===== config.mk =====
export PLATFORM = asap7
export DESIGN_NAME = clock_12h
export DESIGN_NICKNAME = d
export VERILOG_FILES = /design/src/rtl/clock_pkg.sv /design/src/rtl/bcd_mod60.sv /design/src/rtl/clock_12h.sv
export SDC_FILE = /design/constraint.sdc
export NUM_CORES = 1
export LEC_CHECK = 0
export BUFFER_PORTS_ARGS = -buffer_cell BUFx4_ASAP7_75t_R
export CORE_MARGIN = 1
export CORE_UTILIZATION = 30
export CORNER = WC
export CTS_BUF_LIST = BUFx4_ASAP7_75t_R BUFx8_ASAP7_75t_R BUFx16f_ASAP7_75t_R
export DETAILED_ROUTE_END_ITERATION = 8
export PLACE_DENSITY = 0.58
export SYNTH_ARGS = -nofsm -noshare
export SYNTH_HDL_FRONTEND = slang
export SYNTH_SLANG_ARGS = --single-unit

===== constraint.sdc =====
# times in ps, capacitances in fF
create_clock -name clk -period 560 [get_ports clk]
set_clock_uncertainty 5 [all_clocks]
set_input_delay 112 -clock clk [delete_from_list [all_inputs] [get_ports clk]]
set_output_delay 112 -clock clk [all_outputs]
set_load 2 [all_outputs]

===== src/rtl/clock_pkg.sv =====
// Shared BCD constants and helpers for the 12-hour time-of-day counter.
package clock_pkg;

  localparam logic [7:0] BCD_00 = 8'h00;
  localparam logic [7:0] BCD_01 = 8'h01;
  localparam logic [7:0] BCD_09 = 8'h09;
  localparam logic [7:0] BCD_11 = 8'h11;
  localparam logic [7:0] BCD_12 = 8'h12;
  localparam logic [7:0] BCD_59 = 8'h59;

  // True when both nibbles are decimal digits and the value does not exceed max.
  // With legal digits, BCD ordering matches plain binary ordering.
  function automatic logic bcd_valid(input logic [7:0] value, input logic [7:0] max);
    return (value[3:0] <= 4'd9) && (value[7:4] <= 4'd9) && (value <= max);
  endfunction

  // Two-digit BCD increment without range wrap; callers handle their own limits.
  function automatic logic [7:0] bcd_inc(input logic [7:0] value);
    logic [7:0] result;
    if (value[3:0] == BCD_09[3:0]) begin
      result = {value[7:4] + 4'd1, 4'd0};
    end else begin
      result = {value[7:4], value[3:0] + 4'd1};
    end
    return result;
  endfunction

endpackage


===== src/rtl/bcd_mod60.sv =====
// Two-digit BCD counter 00..59 with synchronous load; used for seconds and minutes.
module bcd_mod60
  import clock_pkg::*;
(
  input  logic       clk,
  input  logic       reset,
  input  logic       inc,
  input  logic       ld,
  input  logic [7:0] ld_val,
  output logic [7:0] q,
  output logic       wrap
);

  // Carry out to the next stage on the increment that takes 59 back to 00.
  assign wrap = inc && (q == BCD_59);

  // Count register: load wins over increment, 59 rolls to 00.
  always_ff @(posedge clk or negedge reset) begin
    if (!reset) begin
      q <= BCD_00;
    end else if (ld) begin
      q <= ld_val;
    end else if (wrap) begin
      q <= BCD_00;
    end else if (inc) begin
      q <= bcd_inc(q);
    end
  end

endmodule


===== src/rtl/clock_12h.sv =====
// BCD 12-hour time-of-day counter (hh:mm:ss + AM/PM) with checked time load
// and one-cycle minute/hour carry strobes.
module clock_12h
  import clock_pkg::*;
#(
  parameter logic [7:0] RESET_HH = 8'h12,
  parameter logic       RESET_PM = 1'b0
) (
  input  logic       clk,
  input  logic       reset,
  input  logic       ena,
  input  logic       load,
  input  logic [7:0] load_hh,
  input  logic [7:0] load_mm,
  input  logic [7:0] load_ss,
  input  logic       load_pm,
  output logic [7:0] hh,
  output logic [7:0] mm,
  output logic [7:0] ss,
  output logic       pm,
  output logic       min_tick,
  output logic       hour_tick,
  output logic       load_err
);

  logic sec_step;
  logic load_legal;
  logic load_ok;
  logic load_bad;
  logic ss_wrap;
  logic mm_wrap;

  // A load in the same cycle as a tick swallows the tick rather than deferring it.
  assign sec_step   = ena && !load;
  assign load_legal = bcd_valid(load_hh, BCD_12) && (load_hh != BCD_00) &&
                      bcd_valid(load_mm, BCD_59) && bcd_valid(load_ss, BCD_59);
  assign load_ok    = load && load_legal;
  assign load_bad   = load && !load_legal;

  bcd_mod60 u_sec (
    .clk    (clk),
    .reset  (reset),
    .inc    (sec_step),
    .ld     (load_ok),
    .ld_val (load_ss),
    .q      (ss),
    .wrap   (ss_wrap)
  );

  bcd_mod60 u_min (
    .clk    (clk),
    .reset  (reset),
    .inc    (ss_wrap),
    .ld     (load_ok),
    .ld_val (load_mm),
    .q      (mm),
    .wrap   (mm_wrap)
  );

  // Hour stepping 12->01->...->12; only the 11->12 step flips AM/PM.
  always_ff @(posedge clk or negedge reset) begin
    if (!reset) begin
      hh <= RESET_HH;
      pm <= RESET_PM;
    end else if (load_ok) begin
      hh <= load_hh;
      pm <= load_pm;
    end else if (mm_wrap) begin
      if (hh == BCD_12) begin
        hh <= BCD_01;
      end else begin
        hh <= bcd_inc(hh);
        if (hh == BCD_11) begin
          pm <= !pm;
        end
      end
    end
  end

  // Registered one-cycle event strobes.
  always_ff @(posedge clk or negedge reset) begin
    if (!reset) begin
      min_tick  <= 1'b0;
      hour_tick <= 1'b0;
      load_err  <= 1'b0;
    end else begin
      min_tick  <= ss_wrap;
      hour_tick <= mm_wrap;
      load_err  <= load_bad;
    end
  end

endmodule


After elaboration in Yosys (flattened, before gate mapping)
Cells that the tools add are included.
- add/sub/neg operators: 6
- order comparisons: 9
- eq/ne operators: 8
- mux-type cells: 16
- reductions and logical operators: 29
- operator list (operator ; number):
    $mux 8 ; 12
    $add 4x1->4 const B ; 6
    $le 4x4->1 const B ; 6
    $eq 8x5->1 const B ; 2
    $eq 8x7->1 const B ; 2
    $le 8x7->1 const B ; 2
    $reduce_bool 3->1 ; 5
    $logic_and 1x1->1 ; 14
    $eq 4x4->1 const B ; 3
    $le 8x5->1 const B ; 1
    $reduce_bool 8->1 ; 1
    $reduce_and 2->1 ; 3
    $mux 1 ; 4
    $reduce_bool 2->1 ; 2
    $logic_not 1->1 ; 3
    $reduce_and 3->1 ; 1
    $ne 2x2->1 const B ; 1
- flip-flop bits (word level): 28
- output and inout bits: 28
- logic and storage cells: 78

Longest topological paths before layout
Gate-level depths: netlist (run 1).
- word-level depth: 9
- gate-level depth with buffers: 7
- gate-level depth less buffers: 6

Cells and area by module
A second synthesis (run 1) with hierarchy kept.
- cell total of the unflattened synthesis: 220
- area total of the unflattened synthesis: 28.460 µm²
- modules (own cells, without submodules) (module ; times used ; cells each ; area an instance (µm²)):
    bcd_mod60 ; 2 ; 64 ; 8.325
    clock_12h ; 1 ; 92 ; 11.810

Worst setup path after synthesis (run 1)
Ideal clock, no wire load.
- path kind: input to register
- from: input port load_hh[5]
- to: register hh[4]
- arrival: 439.9 ps
- path slack: 77.5 ps
- cell stages on the path: 6
- path buffers: 1
- path through: OR3x1 -> OR5x1 -> OR4x2 -> BUFx6f -> OA31x2 -> AOI21x1
- word-level cells in the longest chain between the ends: 9
- elaborated cells on any way between the ends: 13
- those cells by class: order compare (2); mux (1); reduce/logical (10)
- ends and longest elaborated chain (element ; RTL line ; RTL):
    start: declaration ; clock_12h.sv:13 ; input logic [7:0] load_hh,
    parallel branches: the longest is 3 deep, another holds $le 8x5->1 ; - ;
    $logic_and 1x1->1 * (2 in series) ; clock_12h.sv:35 ; assign load_legal = bcd_valid(load_hh, BCD_12) && (load_hh != BCD_00) &&
    $logic_and 1x1->1 * ; clock_12h.sv:36 ; bcd_valid(load_mm, BCD_59) && bcd_valid(load_ss, BCD_59);
    $logic_and 1x1->1 * ; clock_12h.sv:37 ; assign load_ok = load && load_legal;
    $reduce_bool 3->1 (no source line) or $reduce_bool 2->1 (tied branches) ; - ;
    $reduce_and 2->1 (no source line) ; - ;
    end signal: assignment ; clock_12h.sv:66 ; hh <= load_hh;
    end signal: assignment ; clock_12h.sv:72 ; hh <= bcd_inc(hh);
    end: declaration ; clock_12h.sv:17 ; output logic [7:0] hh,
Every way passes the cells marked *.
A chain may end at the register's enable or synchronous reset.

Worst setup path in the final report (run 1)
- from: register u_sec.q[0]
- to: register hh[0]
- word-level cells in the longest chain between the ends: 4
- ends and longest elaborated chain (element ; RTL line ; RTL):
    start: declaration ; bcd_mod60.sv:10 ; output logic [7:0] q,
    start signal: assignment ; bcd_mod60.sv:22 ; q <= ld_val;
    start signal: assignment ; bcd_mod60.sv:26 ; q <= bcd_inc(q);
    $eq 8x7->1 ; bcd_mod60.sv:15 ; assign wrap = inc && (q == BCD_59);
    $logic_and 1x1->1 (2 in series) ; bcd_mod60.sv:15 ;
    $reduce_bool 2->1 (no source line) ; - ;
Every way passes these cells.

==> results of run 1 <==
[per-layer routing]
metal	share of wire, %	wire [um]
M7	0	0
M6	0	0
M5	2.7	21
M4	9.4	73
M3	46	354
M2	42	328
[synthesized netlist by cell type, drive strengths merged]
library cell | count | area share [%]
DFFASRHQN | 28 | 34
AO31 | 3 | 2.2
OAI21 | 5 | 1.9
OA31 | 1 | 0.70
OA211 | 3 | 1.1
TIEHI | 1 | 0.14
XOR2 | 2 | 1.0
BUF | 7 | 1.9
AOI22 | 1 | 0.47
AND2 | 20 | 5.6
NAND3 | 3 | 1.5
OAI22 | 1 | 0.47
NOR2 | 12 | 3.4
AO21 | 22 | 6.2
OA21 | 8 | 2.6
OA33 | 3 | 1.4
OR4 | 5 | 1.7
AOI21 | 6 | 2.2
AO221 | 1 | 0.47
OR2 | 3 | 0.84
NOR3 | 1 | 0.51
AO32 | 6 | 2.2
NAND2 | 4 | 1.1
OR3 | 18 | 5.1
AND3 | 11 | 3.1
OR5 | 5 | 1.9
AND4 | 13 | 4.3
XNOR2 | 5 | 2.6
AO211 | 1 | 0.75
INV | 32 | 4.7
OA22 | 1 | 0.47
AND5 | 9 | 3.4
[power by group through the flow]
| stage | clock [W] | combinational (W) | sequential, W |
|---|---|---|---|
| 6_report | 0.0000266 | 0.0000459 | 0.0000484 |
| 4_1_cts | 0.0000272 | 0.0000462 | 0.0000483 |
| 5_1_grt | 0.0000285 | 0.0000482 | 0.0000489 |
| 2_1_floorplan | 0 | 0.0000299 | 0.0000473 |
| 3_3_place_gp | 0 | 0.0000458 | 0.0000496 |
| 3_5_place_dp | 0 | 0.0000460 | 0.0000493 |
[registers in the layout (all words and copies together) (netlist names)]
register	flops
hh	8
u_min.q	8
u_sec.q	8
hour_tick	1
load_err	1
min_tick	1
pm	1
[cell type report]
| type | count | area share, % |
|---|---|---|
| multi-input cells | 173 | 45.5 |
| flip-flops and latches | 28 | 26.2 |
| repair buffers | 62 | 15.2 |
| well taps | 74 | 5.32 |
| inverters | 32 | 3.60 |
| tie cells | 28 | 3.02 |
| clock buffers | 4 | 1.19 |
[worst min-delay path by stage]
stage,startpoint,to,slack [ps],cells after the start
after floorplan,reset,hh[1],64,0
after global placement,hh[4],hh[4],87,1
after detailed placement,hh[4],hh[4],88,1
after CTS,reset,pm,39,1
after global routing,reset,pm,38,1
final,reset,pm,38,1
[through the flow]
step	cell area [um2]	utilization [%]	cells	hold WS, ps
6_report	40.5	40.0	401	37.7
5_1_grt	40.5	40.0	401	38.2
4_1_cts	40.5	40.0	401	39.5
3_5_place_dp	40.1	39.5	397	87.6
3_3_place_gp	40.1	39.5	397	86.8
2_1_floorplan	32.3	-	268	64.2
[logic make-up after synthesis]
group / count (synthesis) / share of synthesized area (%)
DFF: 28 / 34.1
xor gates and xnor gates: 7 / 3.60
buffers and inverters: 39 / 6.55
other: 1 / 0.140
and+or+nand+nor: 104 / 32.4
AOI/OAI and AO/OA: 62 / 23.3
==> run_results.csv, run 1 <==
group,metric,value,unit
logic_synthesis,netlist_area,31.1,um2
clock_tree,insertion_delay,80,ps
pwr,p_leak,484,nW
critical_path,cp.arrival,517,ps
final_layout,final_common_cell,"BUFx4",
drt,viasPerCell,6.77,
critical_path,crit_chain,"INVx1 -> AND4x1 -> AND5x1 -> AO21x1 -> AO31x2",
clock_tree,cts_setup_buffers,0,
clock_tree,cts_sinks,28,
global_routing,first_global_vias,2494,
logic_synthesis,yosys_warnings,1,
final_layout,antenna_cells,0,
floorplanning,die_w,12.2,um
final_layout,nNetsFinal,357,
logic_synthesis,syn_inst,241,
pwr,power.total,0.000121,W
clock_tree,cts_tree,"built",
critical_path,worstSetupEndpointType,"flip-flop",
drt,postRouteAntennaNets,0,
critical_path,crit_path_start_kind,"flip-flop",
drt,wl,777,um
global_routing,m3_usage,11.9,%
min_path,worstHoldPathType,"in2async",
sta,hold_viol,0,
floorplanning,core-area,101,um2
placed_design,dp_hpwl,614,um
clock_tree,clk_pin_slew,45,ps
pwr,intPower,0.0000775,W
global_routing,top_usage_layer,"M2",
sta,tightest_slew,147,ps
critical_path,critPathCapture,"hh[0]",
drt,vias,2714,
logic_synthesis,ys_seq_elements,28,
critical_path,path_class,"reg2reg",
sta,timing.final.ws_setup,92.1,ps
floorplanning,die_area,149,um2
floorplanning,start_util,30.7,%
pwr,p_sw,0.0000429,W
final_layout,drive_gt1_share,36.7,%
logic_synthesis,seq_area_frac_synth,34.1,%
critical_path,path_max_fanout,7,
global_routing,m2_usage,15.5,%
clock_tree,cts_made_buffers,3,
drt,drtIter0Drc,52,
critical_path,cp-startpoint,"u_sec.q[0]",
critical_path,cp_num_buf_inv,1,
final_layout,n_fill_cell,536,
sta,maxSlewViolCount,0,
critical_path,crit_path_max_incr_delay,132,ps
floorplanning,ios,57,
floorplanning,rows,37,
critical_path,slowest_stage,"DFFASRHQNx1",
drt,drt_first_pass_iters,6,
pwr,pwr-share-comb,37.9,%
status,status,"complete, no violations",
global_routing,grt_use_total,6.30,%
sta,finalSetupViolations,0,
job,maxCapViolations,0,
placed_design,io_buffers,56,
sta,grt_setup_unrepaired,"false",
sta,timing.fmax,2140,MHz
pwr,power_density,2980,nW/um2
drt,wire_per_inst,1.94,um
global_routing,grt_max_degree,29,
final_layout,areaGrowthSynthToFinish,30.1,%
clock_tree,cts_resized,0,
clock_tree,ctsHoldBuffers,0,
global_routing,grt_pass1_wl,1.22,mm
critical_path,rr_endpoint,"hh[0]",
pwr,switching_share,35.5,%
critical_path,r2r-start,"u_sec.q[0]",
critical_path,critPathRequiredTime,609,ps
floorplanning,die_y,12.2,um
logic_synthesis,synth.avg_cell_area,0.129,um2
placed_design,gp_congestion,0.527,
logic_synthesis,synth.distinct_cells,36,
pwr,seqPwrFrac,40.1,%
sta,final.setup.tns,0,ps
final_layout,area.sequential,10.6,um2
drt,drc,0,
final_layout,final_cell_mix,"59 x BUFx4, 29 x INVx1, 28 x DFFASRHQNx1, 28 x TIEHIx1, 22 x AO21x1",
clock_tree,clockBufferDepth,2,
pwr,pwr-share-clk,22.0,%
final_layout,multi_input_area,18.4,um2
sta,finalCriticalPeriod,468,ps
pwr,vdd_ir_drop_max,1.01,mV
sta,maxSlewHeadroom,54.2,%
global_routing,overflow,0,
clock_tree,cts_root_buffer,"BUFx4",
placed_design,place_ws,52.1,ps
critical_path,crit_cells,5,
clock_tree,htree_levels,1,
global_routing,grt_util_m4,1.84,%
critical_path,r2r_slack,92,ps
sta,period_share,83.6,%
critical_path,cp_top_family,"simple AND/OR/NAND/NOR gates",
critical_path,reg2regPathDepth,5,
No activity file was read; power rests on OpenSTA's default activity.
==> run 2: changes to the inputs <==
==> constraint.sdc (replaced) <==
# times in ps, capacitances in fF
create_clock -name clk -period 480 [get_ports clk]
set_clock_uncertainty 5 [all_clocks]
set_input_delay 96 -clock clk [delete_from_list [all_inputs] [get_ports clk]]
set_output_delay 96 -clock clk [all_outputs]
set_load 2 [all_outputs]
==> run 2 against run 1 <==
Effect of this change:
- largest power group is now combinational logic
- core utilization grew 1.1 points
- sequential cell count is the same
- sequential power grew 12%
- combinational power grew 28%
==> run_results.csv, run 2 (same netlist as run 1, synthesis figures left out) <==
group,metric,value,unit
status,status,"complete, no violations",
critical_path,cp_top_family,"simple AND/OR/NAND/NOR gates",
critical_path,crit_chain,"INVx1 -> AND4x1 -> AND5x1 -> AO21x1 -> AO31x2",
final_layout,nNetsFinal,372,
sta,finalSetupViolations,0,
critical_path,critPathRequiredTime,529,ps
drt,vias,2776,
pwr,pwr-share-clk,21.5,%
global_routing,overflow,0,
drt,wl,793,um
clock_tree,cts_resized,0,
floorplanning,start_util,30.7,%
global_routing,grt_use_total,6.44,%
critical_path,path_class,"reg2reg",
pwr,p_leak,509,nW
floorplanning,die_y,12.2,um
placed_design,gp_congestion,0.521,
sta,finalCriticalPeriod,466,ps
floorplanning,die_w,12.2,um
sta,period_share,97.1,%
pwr,switching_share,35.5,%
clock_tree,cts_root_buffer,"BUFx4",
clock_tree,cts_setup_buffers,0,
placed_design,dpl.cell_count,412,
clock_tree,ctsHoldBuffers,0,
clock_tree,htree_levels,1,
sta,maxSlewViolCount,0,
final_layout,final_cells,416,
pwr,intPower,0.0000924,W
sta,timing.final.ws_setup,13.8,ps
sta,tightest_slew,132,ps
drt,drt-m2-wl,333,um
job,maxCapViolations,0,
clock_tree,cts_tree,"built",
drt,wl_m3,360,um
global_routing,first_global_vias,2600,
clock_tree,cts_made_buffers,3,
global_routing,grt_pass1_wl,1.25,mm
drt,top_layer_used,"M5",
pwr,pwr-share-comb,40.9,%
critical_path,crit_path_start_kind,"flip-flop",
sta,grt_setup_unrepaired,"false",
final_layout,antenna_cells,0,
clock_tree,insertion_delay,81,ps
pwr,seqPwrFrac,37.6,%
final_layout,largestRegisters,"hh (8), u_min.q (8), u_sec.q (8)",
final_layout,final_cell_mix,"59 x BUFx4, 29 x INVx1, 28 x DFFASRHQNx1, 28 x TIEHIx1, 22 x AO21x1",
critical_path,worstSetupEndpointType,"flip-flop",
critical_path,cp.arrival,515,ps
drt,drc,0,
drt,postRouteAntennaNets,0,
clock_tree,cts_sinks,28,
final_layout,drive_gt1_share,39.5,%
sta,timing.fmax,2150,MHz
floorplanning,ios,57,
final_layout,final_common_cell,"BUFx4",
pwr,power.total,0.000144,W
floorplanning,core-area,101,um2
pwr,power_density,3460,nW/um2
sta,hold_viol,0,
floorplanning,rows,37,
global_routing,grt_max_degree,29,
drt,drt_first_pass_iters,3,
clock_tree,clk_pin_slew,45,ps
drt,wire_per_inst,1.91,um
final_layout,areaGrowthSynthToFinish,33.8,%
placed_design,place_ws,-4.86,ps
pwr,vdd_ir_drop_max,1.12,mV
clock_tree,clockBufferDepth,2,
placed_design,io_buffers,56,
critical_path,crit_path_max_incr_delay,132,ps
drt,drtIter0Drc,79,
pwr,p_sw,0.0000511,W
drt,viasPerCell,6.67,
floorplanning,die_area,149,um2
sta,maxSlewHeadroom,58.8,%
placed_design,dp_hpwl,645,um
drt,dr_wl_m4,66,um
critical_path,slowest_stage,"DFFASRHQNx1",
critical_path,path_max_fanout,7,
min_path,worstHoldPathType,"in2async",
critical_path,cp_num_buf_inv,1,
run 2: changes by cell type in the layout (fill, tap and decap cells not counted), sizes merged:
cell / before / now
BUF: 66 / 81
run 2: per-layer routing:
layer,vias to the layer above,GRT usage [%]
M7,-,0
M6,0,0
M5,0,2.05
M4,36,1.63
M3,171,12.1
M2,1506,15.8
M1,1063,-
run 2: final timing paths:
kind	start	slack [ps]	endpoint	cells after the start
worst max-delay path	u_sec.q[0]	14	hh[0]	5
worst min-delay path	reset	23	u_min.q[7]	1
worst max register to register	u_sec.q[0]	14	hh[0]	5
worst min register to register	hh[4]	86	hh[4]	1
max in group asynchronous	reset	383	hh[4]	1
min in group clk	load_ss[0]	46	u_sec.q[0]	2
run 2: worst register-to-register path: stages, from the launching register on:
cell and delay [ps]:
DFFASRHQNx1 132, INVx1 41, AND4x1 81, AND5x1 101
AO21x1 47, AO31x2 32
run 2: metrics by stage:
step           area (um2)  hold slack, ps  setup TNS, ps  util (%)
2_1_floorplan        32.3            48.2              0         -
3_3_place_gp         41.2            86.3          -1.53      40.6
3_5_place_dp         41.2            87.5          -12.3      40.6
4_1_cts              41.7            22.9              0      41.1
5_1_grt              41.7            22.1              0      41.1
6_report             41.7            22.8              0      41.1
run 2: area by class of cell:
type,instances,area (um2)
Multi-Input combinational cell,173,18.4
Clock buffer,4,0.481
Tap cell,74,2.16
Timing Repair Buffer,77,7.28
Tie cell,28,1.22
Sequential cell,28,10.6
Inverter,32,1.46
Fill cell,561,59.8
run 2: power groups by stage:
| stage | registers (W) | clock network, W | logic, W |
|---|---|---|---|
| after floorplan | 0.0000552 | 0 | 0.0000349 |
| after global placement | 0.0000554 | 0 | 0.0000587 |
| after detailed placement | 0.0000555 | 0 | 0.0000588 |
| after CTS | 0.0000542 | 0.0000318 | 0.0000591 |
| after global routing | 0.0000547 | 0.0000331 | 0.0000617 |
| final | 0.0000541 | 0.0000310 | 0.0000589 |
==> run 3: changes to the inputs <==
--- a/config.mk
+++ b/config.mk
@@ -6,11 +6,13 @@
 export NUM_CORES = 1
 export LEC_CHECK = 0
 export BUFFER_PORTS_ARGS = -buffer_cell BUFx4_ASAP7_75t_R
+export CORE_ASPECT_RATIO = 1.5
 export CORE_MARGIN = 1
 export CORE_UTILIZATION = 30
 export CORNER = WC
 export CTS_BUF_LIST = BUFx4_ASAP7_75t_R BUFx8_ASAP7_75t_R BUFx16f_ASAP7_75t_R
 export DETAILED_ROUTE_END_ITERATION = 8
+export HOLD_SLACK_MARGIN = 3.0
 export PLACE_DENSITY = 0.58
 export SYNTH_ARGS = -nofsm -noshare
 export SYNTH_HDL_FRONTEND = slang
==> run 3 against run 2 <==
Effect of this change:
- sequential cell count stayed put
- global-route usage is 0.20 points higher
- clock power is 13% lower
- hold slack worse by 3.4 ps
- via count is 0.68% lower
- combinational power is 2% higher
- critical path depth is 1 higher
- register-to-register slack better by 22 ps
- final cell count is 4.1% higher
- core utilization is 0.90 points higher
- non-clock buffer count is 1 higher
- die area is 0.58% higher
==> run_results.csv, run 3 (same netlist as run 1, synthesis figures left out) <==
group,metric,value,unit
status,status,"complete, no violations",
drt,viasPerCell,6.37,
clock_tree,clockBufferDepth,2,
clock_tree,htree_levels,1,
sta,hold-worst-slack,19.5,ps
placed_design,place_area,41.8,um2
pwr,vdd_ir_drop_max,1.18,mV
final_layout,areaGrowthSynthToFinish,35.3,%
sta,hold_viol,0,
floorplanning,die_w,10.3,um
global_routing,overflow,0,
final_layout,antenna_cells,0,
final_layout,nNetsFinal,373,
sta,finalSetupViolations,0,
global_routing,grt_max_degree,29,
drt,drt_first_pass_iters,3,
sta,finalCriticalPeriod,444,ps
final_layout,drive_gt1_share,39.7,%
drt,wl,800,um
critical_path,crit_path_start_kind,"flip-flop",
clock_tree,cts_made_buffers,3,
clock_tree,cts_tree,"built",
clock_tree,ctsHoldBuffers,0,
drt,drc,0,
sta,maxSlewHeadroom,61.1,%
critical_path,cp.arrival,496,ps
critical_path,path_class,"reg2reg",
final_layout,final_common_cell,"BUFx4",
drt,wire_per_inst,1.85,um
final_layout,largestRegisters,"hh (8), u_min.q (8), u_sec.q (8)",
floorplanning,core-area,100,um2
floorplanning,rows,45,
pwr,p_leak,509,nW
floorplanning,start_util,31.0,%
sta,grt_setup_unrepaired,"false",
critical_path,worstSetupEndpointType,"flip-flop",
floorplanning,ios,57,
floorplanning,die_area,149,um2
clock_tree,cts_setup_buffers,0,
placed_design,io_buffers,56,
min_path,worstHoldPathType,"in2async",
floorplanning,die_y,14.5,um
drt,postRouteAntennaNets,0,
sta,timing.final.ws_setup,35.8,ps
pwr,power.total,0.000141,W
global_routing,first_global_vias,2661,
critical_path,reg2regPathDepth,6,
sta,period_share,92.5,%
global_routing,grt_pass1_wl,1.28,mm
pwr,power_density,3340,nW/um2
final_layout,postLayoutCoreUtil,42.0,%
critical_path,r2r_slack,36,ps
placed_design,place_ws,-2.45,ps
placed_design,dp_hpwl,664,um
clock_tree,clk_pin_slew,46,ps
final_layout,stdcell_area,42.1,um2
final_layout,final_cell_mix,"59 x BUFx4, 29 x INVx1, 28 x DFFASRHQNx1, 28 x TIEHIx1, 22 x AO21x1",
clock_tree,cts_root_buffer,"BUFx4",
clock_tree,insertion_delay,81,ps
critical_path,path_max_fanout,6,
sta,timing.fmax,2250,MHz
clock_tree,cts_sinks,28,
critical_path,critPathRequiredTime,532,ps
job,maxCapViolations,0,
placed_design,gp_congestion,0.546,
global_routing,grt_use_total,6.64,%
drt,vias,2757,
sta,tightest_slew,125,ps
clock_tree,cts_resized,0,
drt,drtIter0Drc,65,
sta,maxSlewViolCount,0,
==> run 3: cell count changes in the layout (fill, tap and decap cells not counted) <==
cell / before / now
BUFx2: 19 / 21
BUFx3: 2 / 0
BUFx6f: 0 / 1
BUFx8: 1 / 0
INVx3: 1 / 2
==> run 3: power breakdown <==
group / internal (W) / total (W) / switching (W)
Clock: 0.00000965 / 0.0000271 / 0.0000175
Sequential: 0.0000469 / 0.0000532 / 0.00000624
Combinational: 0.0000318 / 0.0000603 / 0.0000280
Total: 0.0000884 / 0.000141 / 0.0000517
==> run 3: final cells by class <==
class,instances,area [um2]
clock buffers,3,0.306
clock inverters,1,0.0729
fillers,574,58.2
inverters,32,1.46
multi-input cells,173,18.4
flip-flops and latches,28,10.6
well taps,90,2.62
tie cells,28,1.22
repair buffers,78,7.39
==> run 3: worst max-delay path, stage by stage, from the launching register on <==
cell and delay, ps:
DFFASRHQNx1 135, INVx1 41, AND4x1 63, BUFx2 40
AND2x2 43, AND5x1 65, AO21x1 26
==> run 3: routing by layer <==
metal	share of wire (%)	wire, um	global-route usage, %
M7	0	0	0
M6	0	0	0
M5	3.9	31	2.38
M4	6.8	54	1.44
M3	54	430	15.0
M2	35	283	13.1
==> run 3: worst paths after layout <==
check | from | to
max in group asynchronous | reset | hh[1]
min | reset | u_sec.q[2]
min in group clk | load_ss[4] | u_sec.q[4]
max | u_min.q[0] | hh[5]
max reg2reg | u_min.q[0] | hh[5]
min reg2reg | hh[4] | hh[4]
==> run 3: stage by stage <==
stage / setup TNS (ps) / std cells
2_1_floorplan: 0 / 268
3_3_place_gp: 0 / 429
3_5_place_dp: -2.81 / 429
4_1_cts: 0 / 433
5_1_grt: 0 / 433
6_report: 0 / 433
